==> src/rtl/mips_pkg.sv <==
// Shared opcode constants and fetch FSM state type for the MIPS-subset pipeline.
package mips_pkg;

   localparam int unsigned OPC_W = 6;

   localparam logic [OPC_W-1:0] OPC_AND  = 6'h00;
   localparam logic [OPC_W-1:0] OPC_OR   = 6'h01;
   localparam logic [OPC_W-1:0] OPC_ADD  = 6'h02;
   localparam logic [OPC_W-1:0] OPC_SUB  = 6'h06;
   localparam logic [OPC_W-1:0] OPC_SLT  = 6'h07;
   localparam logic [OPC_W-1:0] OPC_LW   = 6'h08;
   localparam logic [OPC_W-1:0] OPC_SW   = 6'h0A;
   localparam logic [OPC_W-1:0] OPC_BNE  = 6'h0E;
   localparam logic [OPC_W-1:0] OPC_HALT = 6'h3F;

   localparam logic [31:0] NOP_INSTR = 32'h0;

   typedef enum logic [1:0] {BOOT, RUN, HALT} fetch_state_t;

   function automatic logic [OPC_W-1:0] opcode_of(input logic [31:0] instr);
      return instr[31:26];
   endfunction

endpackage

==> src/rtl/ifid_reg.sv <==
// IF/ID pipeline register. Flush clears valid and the instruction word but keeps pc_plus4.
module ifid_reg
   import mips_pkg::*;
#(
   parameter int unsigned ADDR_W = 32
) (
   input  logic              clk,
   input  logic              rst,
   input  logic              load,
   input  logic              flush,
   input  logic [31:0]       instr_in,
   input  logic [ADDR_W-1:0] pc_plus4_in,
   output logic              valid,
   output logic [31:0]       instr,
   output logic [ADDR_W-1:0] pc_plus4
);

   logic              valid_q;
   logic [31:0]       instr_q;
   logic [ADDR_W-1:0] pc_plus4_q;

   always_ff @(posedge clk) begin
      if (rst) begin
         valid_q    <= 1'b0;
         instr_q    <= NOP_INSTR;
         pc_plus4_q <= '0;
      end else if (flush) begin
         valid_q <= 1'b0;
         instr_q <= NOP_INSTR;
      end else if (load) begin
         valid_q    <= 1'b1;
         instr_q    <= instr_in;
         pc_plus4_q <= pc_plus4_in;
      end
   end

   assign valid    = valid_q;
   assign instr    = instr_q;
   assign pc_plus4 = pc_plus4_q;

endmodule

==> src/rtl/fetch_stage.sv <==
// Instruction-fetch stage: PC, BOOT/RUN/HALT FSM and IF/ID register feeding decode.
// Optional perf counters are built when FETCH_PERF_CNT_EN is defined.
module fetch_stage
   import mips_pkg::*;
#(
   parameter int unsigned      ADDR_W   = 32,
   parameter logic [ADDR_W-1:0] RESET_PC = '0,
   parameter logic [OPC_W-1:0]  HALT_OP  = OPC_HALT
) (
   input  logic              clk,
   input  logic              rst,
   input  logic              stall,
   input  logic              branch_taken,
   input  logic [ADDR_W-1:0] branch_target,
   output logic [ADDR_W-1:0] imem_addr,
   input  logic [31:0]       imem_rdata,
   output logic              ifid_valid,
   output logic [31:0]       ifid_instr,
   output logic [5:0]        ifid_opcode,
   output logic [ADDR_W-1:0] ifid_pc_plus4,
   output logic              halted
`ifdef FETCH_PERF_CNT_EN
   ,
   output logic [31:0]       perf_fetched,
   output logic [31:0]       perf_flushed
`endif
);

   fetch_state_t      state_q, state_d;
   logic [ADDR_W-1:0] pc_q, pc_d;
   logic [ADDR_W-1:0] pc_plus4;
   logic [ADDR_W-1:0] target;
   logic              is_halt;
   logic              ifid_load;
   logic              ifid_flush;

   assign pc_plus4 = pc_q + ADDR_W'(4);
   assign target   = branch_target & ~(ADDR_W'(3));
   assign is_halt  = (opcode_of(imem_rdata) == HALT_OP);

   always_comb begin
      state_d    = state_q;
      pc_d       = pc_q;
      ifid_load  = 1'b0;
      ifid_flush = 1'b0;
      unique case (state_q)
         BOOT: state_d = RUN;
         RUN: begin
            if (branch_taken) begin
               pc_d       = target;
               ifid_flush = 1'b1;
            end else if (!stall) begin
               ifid_load = 1'b1;
               if (is_halt) begin
                  state_d = HALT;
               end else begin
                  pc_d = pc_plus4;
               end
            end
         end
         HALT: begin
            // A late redirect means the HALT was on a wrong path; resume there.
            if (branch_taken) begin
               pc_d       = target;
               ifid_flush = 1'b1;
               state_d    = RUN;
            end else if (!stall) begin
               ifid_flush = 1'b1;
            end
         end
         default: state_d = BOOT;
      endcase
   end

   always_ff @(posedge clk) begin
      if (rst) begin
         state_q <= BOOT;
         pc_q    <= RESET_PC;
      end else begin
         state_q <= state_d;
         pc_q    <= pc_d;
      end
   end

   ifid_reg #(
      .ADDR_W (ADDR_W)
   ) u_ifid_reg (
      .clk         (clk),
      .rst         (rst),
      .load        (ifid_load),
      .flush       (ifid_flush),
      .instr_in    (imem_rdata),
      .pc_plus4_in (pc_plus4),
      .valid       (ifid_valid),
      .instr       (ifid_instr),
      .pc_plus4    (ifid_pc_plus4)
   );

   assign imem_addr   = pc_q;
   assign ifid_opcode = ifid_instr[31:26];
   assign halted      = (state_q == HALT);

`ifdef FETCH_PERF_CNT_EN
   logic [31:0] perf_fetched_q;
   logic [31:0] perf_flushed_q;

   // Counting only in RUN keeps both counters frozen while halted.
   always_ff @(posedge clk) begin
      if (rst) begin
         perf_fetched_q <= '0;
         perf_flushed_q <= '0;
      end else if (state_q == RUN) begin
         if (ifid_load) begin
            perf_fetched_q <= perf_fetched_q + 32'd1;
         end
         if (branch_taken && ifid_valid) begin
            perf_flushed_q <= perf_flushed_q + 32'd1;
         end
      end
   end

   assign perf_fetched = perf_fetched_q;
   assign perf_flushed = perf_flushed_q;
`endif

endmodule

==> config.mk <==
export PLATFORM = ihp-sg13g2
export DESIGN_NAME = fetch_stage
export DESIGN_NICKNAME = d
export VERILOG_FILES = /design/src/rtl/mips_pkg.sv /design/src/rtl/ifid_reg.sv /design/src/rtl/fetch_stage.sv
export SDC_FILE = /design/constraint.sdc
export NUM_CORES = 1
export LEC_CHECK = 0
export BUFFER_PORTS_ARGS = -buffer_cell sg13g2_buf_2
export CORE_MARGIN = 25
export CORE_UTILIZATION = 57
export DETAILED_ROUTE_END_ITERATION = 12
export PLACE_DENSITY = 0.89
export SLEW_MARGIN = 25
export SYNTH_ARGS = -nofsm -noshare
export SYNTH_HDL_FRONTEND = slang
export SYNTH_SLANG_ARGS = --single-unit
==> constraint.sdc <==
create_clock -name clk -period 2.3 [get_ports clk]
set_input_delay 0.69 -clock clk [delete_from_list [all_inputs] [get_ports clk]]
set_output_delay 0.69 -clock clk [all_outputs]
set_load 0.03 [all_outputs]
# Word level (Yosys, flattened, before mapping)
# Cells that the tools add are included.
[totals] register_bits=99 inputBits=68 out_inout_bits=104 wordCells=38
[classes] n_addsub=1 eq_ne=9 n_mux=16 bitwise_logic=1 n_reduce_logical=6
[ops] cell="$mux W32" count=4
[ops] cell="$pmux W32 S2" count=1
[ops] cell="$add A32 B3 Y32 const B" count=1
[ops] cell="$mux W2" count=4
[ops] cell="$ne A2 B2 Y1 const B" count=4
[ops] cell="$reduce_and A4 Y1" count=2
[ops] cell="$eq A6 B6 Y1 const B" count=1
[ops] cell="$ne A3 B3 Y1 const B" count=2
[ops] cell="$pmux W2 S3" count=1
[ops] cell="$mux W1" count=5
[ops] cell="$eq A2 B1 Y1 const B" count=1
[ops] cell="$eq A2 B2 Y1 const B" count=1
[ops] cell="$logic_not A2 Y1" count=1
[ops] cell="$pmux W1 S2" count=1
[ops] cell="$reduce_and A2 Y1" count=1
[ops] cell="$reduce_bool A2 Y1" count=1
[ops] cell="$reduce_or A2 Y1" count=1
[ops] cell="$not A1 Y1" count=1

# Longest topological paths before layout
# Gate-level depths: netlist of the first run.
[logic_depth] depth_word=5 depth_mapped=9 ltp_nobuf=6

# Modules after synthesis
# From an unflattened synthesis of the first run, not the netlist that was laid out.
[hier_totals] hier_cells=671 hier_area_um2=10646.5
[modules_own_cells] module="ifid_reg" n_inst=1 cells_per_inst=284 area_each_um2=5543.0 seq_area_each_um2=3184.3
[modules_own_cells] module="fetch_stage" n_inst=1 cells_per_inst=387 area_each_um2=5103.5 seq_area_each_um2=1567.6

# Worst setup path before layout of the first run
# Ideal clock, no wire load.
[synth_timing] path_kind="in2reg" startpoint="input branch_taken" endpoint="register pc_q[17] (netlist: imem_addr[17])" setup_time_ns=0.138 t_arrival_ns=1.585 t_required_ns=2.162 slack_ns=0.576 path_stages=8 n_path_buf=3 path_cell_list="buf_2 nor2b_1 a22oi_1 or2_1 buf_2 buf_1 a21o_1 a221oi_1"
[synth_between] elab_chain_len=2
[synth_lines] item="from (decl)" line_no="fetch_stage.sv:13" text="input logic branch_taken,"
[synth_lines] item="$ne A3 B3 Y1 (no line), or another cell as far along"
[synth_lines] item="$reduce_and A4 Y1 (no line) / $pmux W32 S2 (equally long branches)"
[synth_lines] item="to (signal assigned)" line_no="fetch_stage.sv:81" text="pc_q <= pc_d;"
[synth_lines] item="to (decl)" line_no="fetch_stage.sv:30" text="logic [ADDR_W-1:0] pc_q, pc_d;"
# Several ways; a longest one is shown, not always the timed one.
# A chain may end at the register's enable or synchronous reset.

# Worst setup path in the final report of the first run
[layout_timing] startpoint="register pc_q[7] (netlist: imem_addr[7])" endpoint="register pc_q[31] (netlist: imem_addr[31])"
[layout_between] elab_chain_len=5
[layout_lines] item="$add A32 B3 Y32" line_no="fetch_stage.sv:37" text="assign pc_plus4 = pc_q + ADDR_W'(4);"
[layout_lines] item="$mux W32" line_no="fetch_stage.sv:54" text="if (is_halt) begin"
[layout_lines] item="$mux W32" line_no="fetch_stage.sv:52" text="end else if (!stall) begin"
[layout_lines] item="$mux W32" line_no="fetch_stage.sv:49" text="if (branch_taken) begin"
[layout_lines] item="$pmux W32 S2" line_no="fetch_stage.sv:46" text="unique case (state_q)"
# No other way between the ends. The select of a mux whose other input is x is not followed.

==> impl_metrics.json, run 1 <==
{
  "violations": "fanout limit",
  "rows": 33,
  "dr.pass1.iters": 4,
  "path_delay_family": "simple AND/OR/NAND/NOR gates",
  "drt_iter0_markers": 417,
  "detailed_place.area_sq_um": 11600,
  "status": "finished with violations",
  "synth_seq_cells": 95,
  "grt_overflow_total": 0,
  "crit_path_end_kind": "flop",
  "drt-metal2-wl_microns": 11800,
  "final_layout_size_suffix_gt1_frac": 0.212,
  "skew_ns": 0.00376,
  "slowest_delay_ns": 0.35,
  "synth_xor_area_frac": 0.0423,
  "grt_start_max_net_pins": 17,
  "drtAntennaViolNets": 0,
  "fin_area_sq_um": 12000,
  "period_share": 0.769,
  "rsz0062_at_grt": "no",
  "diodes": 0,
  "ios": 172,
  "synth_compound_area_frac": 0.167,
  "cp.required_ns": 2.52,
  "metal4_length_microns": 1020,
  "die-area_sq_um": 32400,
  "total_leakage_power_nw": 327,
  "seq_area_frac_synth": 0.484,
  "grtUsageTotal": 0.0976,
  "arrival_ns": 1.99,
  "ir_drop_mv": 8.09,
  "critPathKind": "reg -> reg",
  "synth_comb_area_leader": "simple AND/OR/NAND/NOR gates",
  "root_buffer": "buf_4",
  "clock_latency_ns": 0.34,
  "crit_path_start_kind": "flop",
  "muxShareOfSynthArea": 0.00189,
  "cts_tree": "built",
  "synth_top_area_share": 0.484,
  "place_congestion": 0.574,
  "post-synth-top-count-cell": "dfrbpq_1",
  "n_fill_cell": 723,
  "grt_pass1_vias": 5121,
  "start_util": 0.597,
  "port_buffers": 165,
  "worst_pin_slew_ns": 0.373,
  "path_common_cell": "nand4_1",
  "wl_metal3_microns": 10700,
  "die_w_microns": 180,
  "grt_first_pass_wirelength_microns": 35400,
  "netlist_instances": 623,
  "tritoncts.num_buffers": 17,
  "crit_buf_inv": 0,
  "power.density_nw_per_um2": 304,
  "synth.largest_area_cell": "dfrbpq_1",
  "taps": 0,
  "ys_top_cells_by_count": "dfrbpq_1 (95), nand2_1 (93), a21oi_1 (66), o21ai_1 (61), nor2_1 (51)",
  "num_vias": 5174,
  "wl_per_cell_microns": 26.3,
  "drv_fanout": 1,
  "dp_hpwl_microns": 19100,
  "crit_chain": "nand4_1 -> or3_1 -> nor4_2 -> nand4_1 -> o21ai_1 -> or2_1",
  "syn_area_sq_um": 9620,
  "cts_hold_buf": 0,
  "period_needed_ns": 1.77,
  "setup_viol": 0,
  "clock-sinks": 95,
  "hold_path_class": "reg -> reg",
  "ys.flop_type": "dfrbpq_1",
  "htree_levels": 4,
  "ys_warn_count": 1,
  "routed_wl_microns": 23600,
  "finalSetupTns_ns": 0,
  "coreArea_sq_um": 16100,
  "fp.dieH_microns": 180,
  "synth-simple-area-share": 0.226,
  "cts_setup_buffers": 0,
  "hold_violations": 0,
  "areaGrowthSynthToFinish_pct": 24.7,
  "synth.area.top_cells": "dfrbpq_1 (48%), nand2_1 (7.0%), a21oi_1 (6.2%)",
  "slowest_stage": "nor4_2",
  "vias_per_cell": 5.76,
  "layout.nets": 967,
  "clock_path_buffers": 2,
  "synth.avg_cell_area_sq_um": 15.4,
  "drv_slew": 0,
  "maxCapViolations": 0,
  "max_clock_freq_ghz": 0.565,
  "antenna_found_initial": 0,
  "crit_fanout": 7,
  "drc": 0,
  "post_cts_resized": 0,
  "clkTransAtPathRegs_ns": 0.04,
  "synth.distinct_cells": 37,
  "max_slew_margin": 0.851
}
sequential cells by signal, summed over array words and instances, names as in the netlist:
name	count
imem_addr	30
state_q	2
u_ifid_reg.instr	32
u_ifid_reg.pc_plus4	30
u_ifid_reg.valid	1
cells by family after synthesis:
| group | count (synthesis) |
|---|---|
| xor gates and xnor gates | 28 |
| and+or+nand+nor | 252 |
| buffers and inverters | 79 |
| other | 2 |
| muxes | 1 |
| DFF | 95 |
| AOI/OAI and AO/OA | 166 |
through the flow:
step	instances	util	hold slack, ns	setup slack [ns]	power [mW]
floorplan	720	-	0.350	0.576	2.60
global placement	880	0.720	0.281	0.381	2.72
detailed placement	880	0.720	0.286	0.301	2.73
CTS	898	0.745	0.297	0.511	3.67
global route	898	0.745	0.318	0.330	3.77
finish	898	0.745	0.293	0.530	3.65
worst reg2reg max path: cells and delay by family (launching register included):
family,cells,stage delay [ns]
DFF,1,0.27
and+or+nand+nor,5,1.27
AOI/OAI and AO/OA,1,0.12
final cells by class:
| class | instances | area, sq um | share of cell area |
|---|---|---|---|
| tie | 99 | 719 | 0.0599 |
| inverter | 8 | 43.5 | 0.00363 |
| multi-input combinational | 447 | 4210 | 0.351 |
| clock inverter | 1 | 5.44 | 0.000454 |
| sequential | 95 | 4650 | 0.388 |
| clock buffer | 17 | 392 | 0.0327 |
| timing repair buffer | 231 | 1980 | 0.165 |
cell usage in the layout, fill, tap and decap left out, types with 3 or more instances in the layout:
| master | instances |
|---|---|
| nand2_1 | 93 |
| nor4_2 | 4 |
| and3_1 | 6 |
| a22oi_1 | 24 |
| buf_8 | 16 |
| nor2_1 | 51 |
| nor3_1 | 19 |
| buf_2 | 165 |
| and4_1 | 4 |
| nor4_1 | 3 |
| dfrbpq_1 | 95 |
| buf_1 | 66 |
| or2_1 | 5 |
| nand2b_1 | 14 |
| tielo | 4 |
| xnor2_1 | 16 |
| o21ai_1 | 61 |
| inv_1 | 9 |
| nand4_1 | 11 |
| xor2_1 | 12 |
| tiehi | 95 |
| a21o_1 | 11 |
| nor2b_1 | 5 |
| a221oi_1 | 4 |
| and2_1 | 15 |
| nand3_1 | 14 |
| a21oi_1 | 66 |
metal layers:
layer / track usage / up-vias / share of wire
Metal1: - / 2637 / -
Metal2: 0.246 / 2349 / 0.50
Metal4: 0.00339 / 2 / 0.043
Metal3: 0.152 / 186 / 0.46
Metal5: 0 / - / 0.00059
power by group:
part           total [mW]  switching [mW]  internal (mW)
combinational       0.363           0.234          0.129
clock               0.938           0.412          0.526
sequential           2.35          0.0398           2.31
final timing paths:
kind,start,to,slack (ns),depth (start not counted)
worst max register to register,imem_addr[7],imem_addr[31],0.53,6
worst min-delay path,u_ifid_reg.valid,u_ifid_reg.valid,0.29,2
worst max-delay path,imem_addr[7],imem_addr[31],0.53,6
worst min register to register,u_ifid_reg.valid,u_ifid_reg.valid,0.29,2
(Power assumes the default switching activity.)
==> run 2, diff against run 1 <==
--- a/config.mk
+++ b/config.mk
@@ -7,9 +7,9 @@
 export LEC_CHECK = 0
 export BUFFER_PORTS_ARGS = -buffer_cell sg13g2_buf_2
 export CORE_MARGIN = 25
-export CORE_UTILIZATION = 57
+export CORE_UTILIZATION = 48
 export DETAILED_ROUTE_END_ITERATION = 12
-export PLACE_DENSITY = 0.89
+export PLACE_DENSITY = 0.8
 export SLEW_MARGIN = 25
 export SYNTH_ARGS = -nofsm -noshare
 export SYNTH_HDL_FRONTEND = slang
==> constraint.sdc (replaced) <==
create_clock -name clk -period 1.5 [get_ports clk]
set_input_delay 0.45 -clock clk [delete_from_list [all_inputs] [get_ports clk]]
set_output_delay 0.45 -clock clk [all_outputs]
set_load 0.03 [all_outputs]
==> run 2 against run 1 <==
The run still ends with fanout limit unresolved. Power increased by 79%. Combinational power rose by 66%. Routed wire length fell by 1.3%. Flip-flop and latch count is the same. Critical path depth did not move.
==> impl_metrics.json, run 2 (same netlist as run 1, synthesis figures left out) <==
{
  "rrSetupSlack_ns": 0.06,
  "crit_start": "imem_addr[17]",
  "setup_ws_ns": 0.0575,
  "slowest_stage": "and4_1",
  "htree_levels": 4,
  "num_vias": 5030,
  "dr.pass1.iters": 4,
  "holdWs_ns": 0.289,
  "clock_path_buffers": 2,
  "drt_iter0_markers": 282,
  "layout.nets": 1010,
  "antenna_found_initial": 0,
  "place_congestion": 0.589,
  "diodes": 0,
  "status": "finished with violations",
  "clock-sinks": 95,
  "drc": 0,
  "total_leakage_power_nw": 500,
  "ios": 172,
  "die_w_microns": 192,
  "wl_per_cell_microns": 24.7,
  "crit_path_end_kind": "flop",
  "max_slew_margin": 0.903,
  "grt_first_pass_wirelength_microns": 34400,
  "path_delay_family": "simple AND/OR/NAND/NOR gates",
  "drv_slew": 0,
  "crit_chain": "and4_1 -> and4_1 -> nand4_1 -> nor3_1 -> o21ai_1 -> a21oi_1",
  "rsz0062_at_grt": "no",
  "cts_hold_buf": 0,
  "cp.required_ns": 1.65,
  "clockPowerShare": 0.358,
  "start_util": 0.487,
  "reg2reg_from": "imem_addr[17]",
  "grt_overflow_total": 0,
  "grtUsageTotal": 0.0835,
  "arrival_ns": 1.60,
  "layout_commonest_cell": "buf_2",
  "worstHoldStart": "u_ifid_reg.valid",
  "maxCapViolations": 0,
  "post-route-util": 0.651,
  "slowest_delay_ns": 0.29,
  "pre_cts_ws_ns": -0.0335,
  "hold_violations": 0,
  "final_layout_size_suffix_gt1_frac": 0.231,
  "p_int_mw": 5.38,
  "vias_per_cell": 5.35,
  "rows": 37,
  "max_clock_freq_ghz": 0.693,
  "dp_hpwl_microns": 19100,
  "fp.dieH_microns": 192,
  "die-area_sq_um": 36700,
  "tritoncts.num_buffers": 17,
  "violations": "fanout limit",
  "grt_start_max_net_pins": 17,
  "largest_reg_flops": 32,
  "coreArea_sq_um": 19700,
  "crit_fanout": 7,
  "drv_fanout": 1,
  "power.density_nw_per_um2": 510,
  "worst_pin_slew_ns": 0.243,
  "ir_drop_mv": 4.62,
  "crit_buf_inv": 0,
  "routed_wl_microns": 23300,
  "drtAntennaViolNets": 0,
  "crit_path_start_kind": "flop",
  "critPathKind": "reg -> reg",
  "cts_tree": "built",
  "period_needed_ns": 1.44,
  "port_buffers": 165,
  "grt_pass1_vias": 5133,
  "clkTransAtPathRegs_ns": 0.03,
  "seqPwrFrac": 0.550,
  "p_sw_mw": 1.17,
  "skew_ns": 0.00544,
  "combPwrFrac": 0.092,
  "setup_viol": 0,
  "switching_share": 0.178,
  "taps": 0,
  "root_buffer": "buf_8",
  "path_common_cell": "and4_1",
  "areaGrowthSynthToFinish_pct": 33.5,
  "period_share": 0.962,
  "layout_common_cells": "buf_2 (182), dfrbpq_1 (95), tiehi (95)",
  "clock_latency_ns": 0.29,
  "hold_path_class": "reg -> reg"
}
-- run 2: changes by cell type in the layout (fill, tap and decap cells not counted), sizes merged --
cell  before  now
buf      248  291
-- run 2: cell type report --
type	count	area [sq um]
clock buffer	17	749
sequential	95	4650
fill	1058	6900
tie	99	719
timing repair buffer	274	2460
clock inverter	1	5.44
inverter	8	43.5
multi-input combinational	447	4210
-- run 2: worst reg2reg max path, stage delays in order, from the launching register on --
cell and delay [ns]:
dfrbpq_1 0.24, and4_1 0.22, and4_1 0.29, nand4_1 0.22, nor3_1 0.13, o21ai_1 0.10
a21oi_1 0.11
-- run 2: layer usage --
layer,global-route usage,vias to the layer above,routed length [microns]
Metal1,-,2731,-
Metal3,0.143,87,11100
Metal5,0,-,29
Metal2,0.197,2208,11600
Metal4,0,4,525
-- run 2: worst paths after layout --
| path | endpoint | cells after the start |
|---|---|---|
| worst max-delay path | imem_addr[28] | 6 |
| worst min-delay path | u_ifid_reg.valid | 2 |
| worst max register to register | imem_addr[28] | 6 |
| worst min register to register | u_ifid_reg.valid | 2 |
-- run 2: timing repair --
item	in CTS	in global routing
endpoints found under the setup margin	0	21
setup buffers	0	6
resized for setup	0	4
-- run 2: power by group through the flow --
stage / sequential (mW) / clock [mW] / combinational (mW)
6_report: 3.60 / 2.34 / 0.602
5_1_grt: 3.61 / 2.47 / 0.661
4_1_cts: 3.60 / 2.39 / 0.601
3_5_place_dp: 3.63 / 0 / 0.598
3_3_place_gp: 3.63 / 0 / 0.590
2_1_floorplan: 3.71 / 0 / 0.282
-- run 2: through the flow --
stage	power (mW)	cells	TNS, ns	area, sq um
after floorplan	3.99	720	0	10300
after global placement	4.22	916	-0.0212	12000
after detailed placement	4.23	917	-0.0895	12000
after CTS	6.59	935	0	12800
after global routing	6.74	941	0	12800
final	6.54	941	0	12800
==> run 3, diff against run 2 <==
==> constraint.sdc (replaced) <==
create_clock -name clk -period 1.5 [get_ports clk]
set_input_delay 0.15 -clock clk [delete_from_list [all_inputs] [get_ports clk]]
set_output_delay 0.15 -clock clk [all_outputs]
set_load 0.005 [all_outputs]
==> run 3 against run 2 <==
The run still ends with fanout limit unresolved. Flip-flop and latch count unchanged. Clock power about the same. Critical path depth up 2. Final cell count down 1.8%. Maximum frequency up 4.4%. Critical endpoint is now imem_addr[29]. Largest cell class unchanged. Largest power group unchanged.
==> impl_metrics.json, run 3 (same netlist as run 1, synthesis figures left out) <==
{
  "status": "finished with violations",
  "violations": "fanout limit",
  "diodes": 0,
  "total_leakage_power_nw": 511,
  "slowest_stage": "or3_1",
  "seqPwrFrac": 0.559,
  "cts_tree": "built",
  "dr.pass1.iters": 4,
  "layout_commonest_cell": "buf_2",
  "period_share": 0.921,
  "post-route-util": 0.640,
  "setup_viol": 0,
  "layout_common_cells": "buf_2 (178), dfrbpq_1 (95), tiehi (95)",
  "worstHoldStart": "imem_rdata[24]",
  "grt_pass1_vias": 5129,
  "path_common_cell": "a21oi_1",
  "power_mw": 6.44,
  "antenna_found_initial": 0,
  "hold_violations": 0,
  "drt_iter0_markers": 352,
  "grt_first_pass_wirelength_microns": 35700,
  "p_int_mw": 5.36,
  "clockPowerShare": 0.364,
  "arrival_ns": 1.55,
  "clock-sinks": 95,
  "max_slew_margin": 0.897,
  "worst_pin_slew_ns": 0.259,
  "clock_latency_ns": 0.29,
  "drv_fanout": 1,
  "ios": 172,
  "crit_buf_inv": 2,
  "drtAntennaViolNets": 0,
  "fp.dieH_microns": 192,
  "dp_hpwl_microns": 19700,
  "finalSetupTns_ns": 0,
  "clkTransAtPathRegs_ns": 0.03,
  "htree_levels": 4,
  "skew_ns": 0.00569,
  "coreArea_sq_um": 19700,
  "drc": 0,
  "cp.required_ns": 1.67,
  "p_sw_mw": 1.08,
  "path_delay_family": "simple AND/OR/NAND/NOR gates",
  "die-area_sq_um": 36700,
  "critPathKind": "reg -> reg",
  "r2r_end": "imem_addr[29]",
  "maxCapViolations": 0,
  "rsz0062_at_grt": "no",
  "whs_endpoint": "u_ifid_reg.instr[24]",
  "clock_path_buffers": 2,
  "max_clock_freq_ghz": 0.724,
  "holdWs_ns": 0.0269,
  "largest_reg_flops": 32,
  "wl_per_cell_microns": 25.8,
  "vias_per_cell": 5.46,
  "reg2reg_from": "imem_addr[7]",
  "final_layout_size_suffix_gt1_frac": 0.224,
  "grt_start_max_net_pins": 17,
  "ir_drop_mv": 17.8,
  "detailed_place.area_sq_um": 11800,
  "rrSetupSlack_ns": 0.12,
  "crit_fanout": 5,
  "grtUsageTotal": 0.0864,
  "dp_cells": 902,
  "fin_area_sq_um": 12600,
  "rr_worst_depth": 8,
  "place_congestion": 0.594,
  "tritoncts.num_buffers": 17,
  "slowest_delay_ns": 0.21,
  "crit_path_start_kind": "flop",
  "root_buffer": "buf_8",
  "fin_cells": 924,
  "combPwrFrac": 0.076,
  "crit_path_end_kind": "flop",
  "layout.nets": 993,
  "drv_slew": 0,
  "pre_cts_ws_ns": 0.0227,
  "cts_hold_buf": 0,
  "routed_wl_microns": 23900,
  "power.density_nw_per_um2": 510,
  "port_buffers": 165,
  "whs_path_depth": 3,
  "num_vias": 5041,
  "setup_ws_ns": 0.119,
  "taps": 0,
  "crit_chain": "nand4_1 -> buf_2 -> or3_1 -> nor4_2 -> buf_1 -> nor3_1 -> a21oi_1 -> a21oi_1",
  "hold_path_class": "in -> reg",
  "grt_overflow_total": 0,
  "areaGrowthSynthToFinish_pct": 31.3,
  "start_util": 0.487,
  "die_w_microns": 192,
  "rows": 37,
  "switching_share": 0.168,
  "period_needed_ns": 1.38
}
## run 3: cell types whose count changed in the layout (fill, tap and decap cells not counted)
| cell | before | now |
|---|---|---|
| buf_1 | 83 | 75 |
| buf_2 | 182 | 178 |
| buf_8 | 9 | 4 |
| or3_1 | 1 | 2 |
| or3_2 | 1 | 0 |
## run 3: cell type report
cell class	count	area (sq um)
clock buffer	17	749
clock inverter	1	5.44
fill	1060	7110
inverter	8	43.5
multi-input combinational	447	4210
sequential	95	4650
tie	99	719
timing repair buffer	257	2240
## run 3: metal layers
layer	wire (microns)	global-route usage	vias to the layer above
Metal5	41	0	-
Metal4	580	0.000367	6
Metal3	11300	0.146	117
Metal2	12000	0.206	2224
Metal1	-	-	2694
## run 3: worst min-delay path: stages
cell	delay (ns)
buf_2	0.06
nand2_1	0.03
a21oi_1	0.05
## run 3: worst max path at each step
stage	start	endpoint	slack (ns)	depth (start not counted)
global placement	imem_addr[7]	imem_addr[30]	0.04	7
detailed placement	imem_addr[7]	imem_addr[30]	0.02	7
global route	imem_addr[7]	imem_addr[27]	0.01	7
floorplan	imem_addr[5]	imem_addr[31]	0.10	9
finish	imem_addr[7]	imem_addr[29]	0.12	8
CTS	imem_addr[7]	imem_addr[30]	0.007	7
## run 3: power groups by stage
stage	Sequential (mW)	Clock, mW	Combinational [mW]
CTS	3.60	2.39	0.488
floorplan	3.62	0	0.274
finish	3.60	2.35	0.491
global placement	3.63	0	0.477
detailed placement	3.63	0	0.486
global route	3.61	2.48	0.550
## run 3: what timing repair did
item	in CTS	in global routing
setup buffers	0	4
gates resized for setup	0	2
endpoints found under the setup margin	0	16
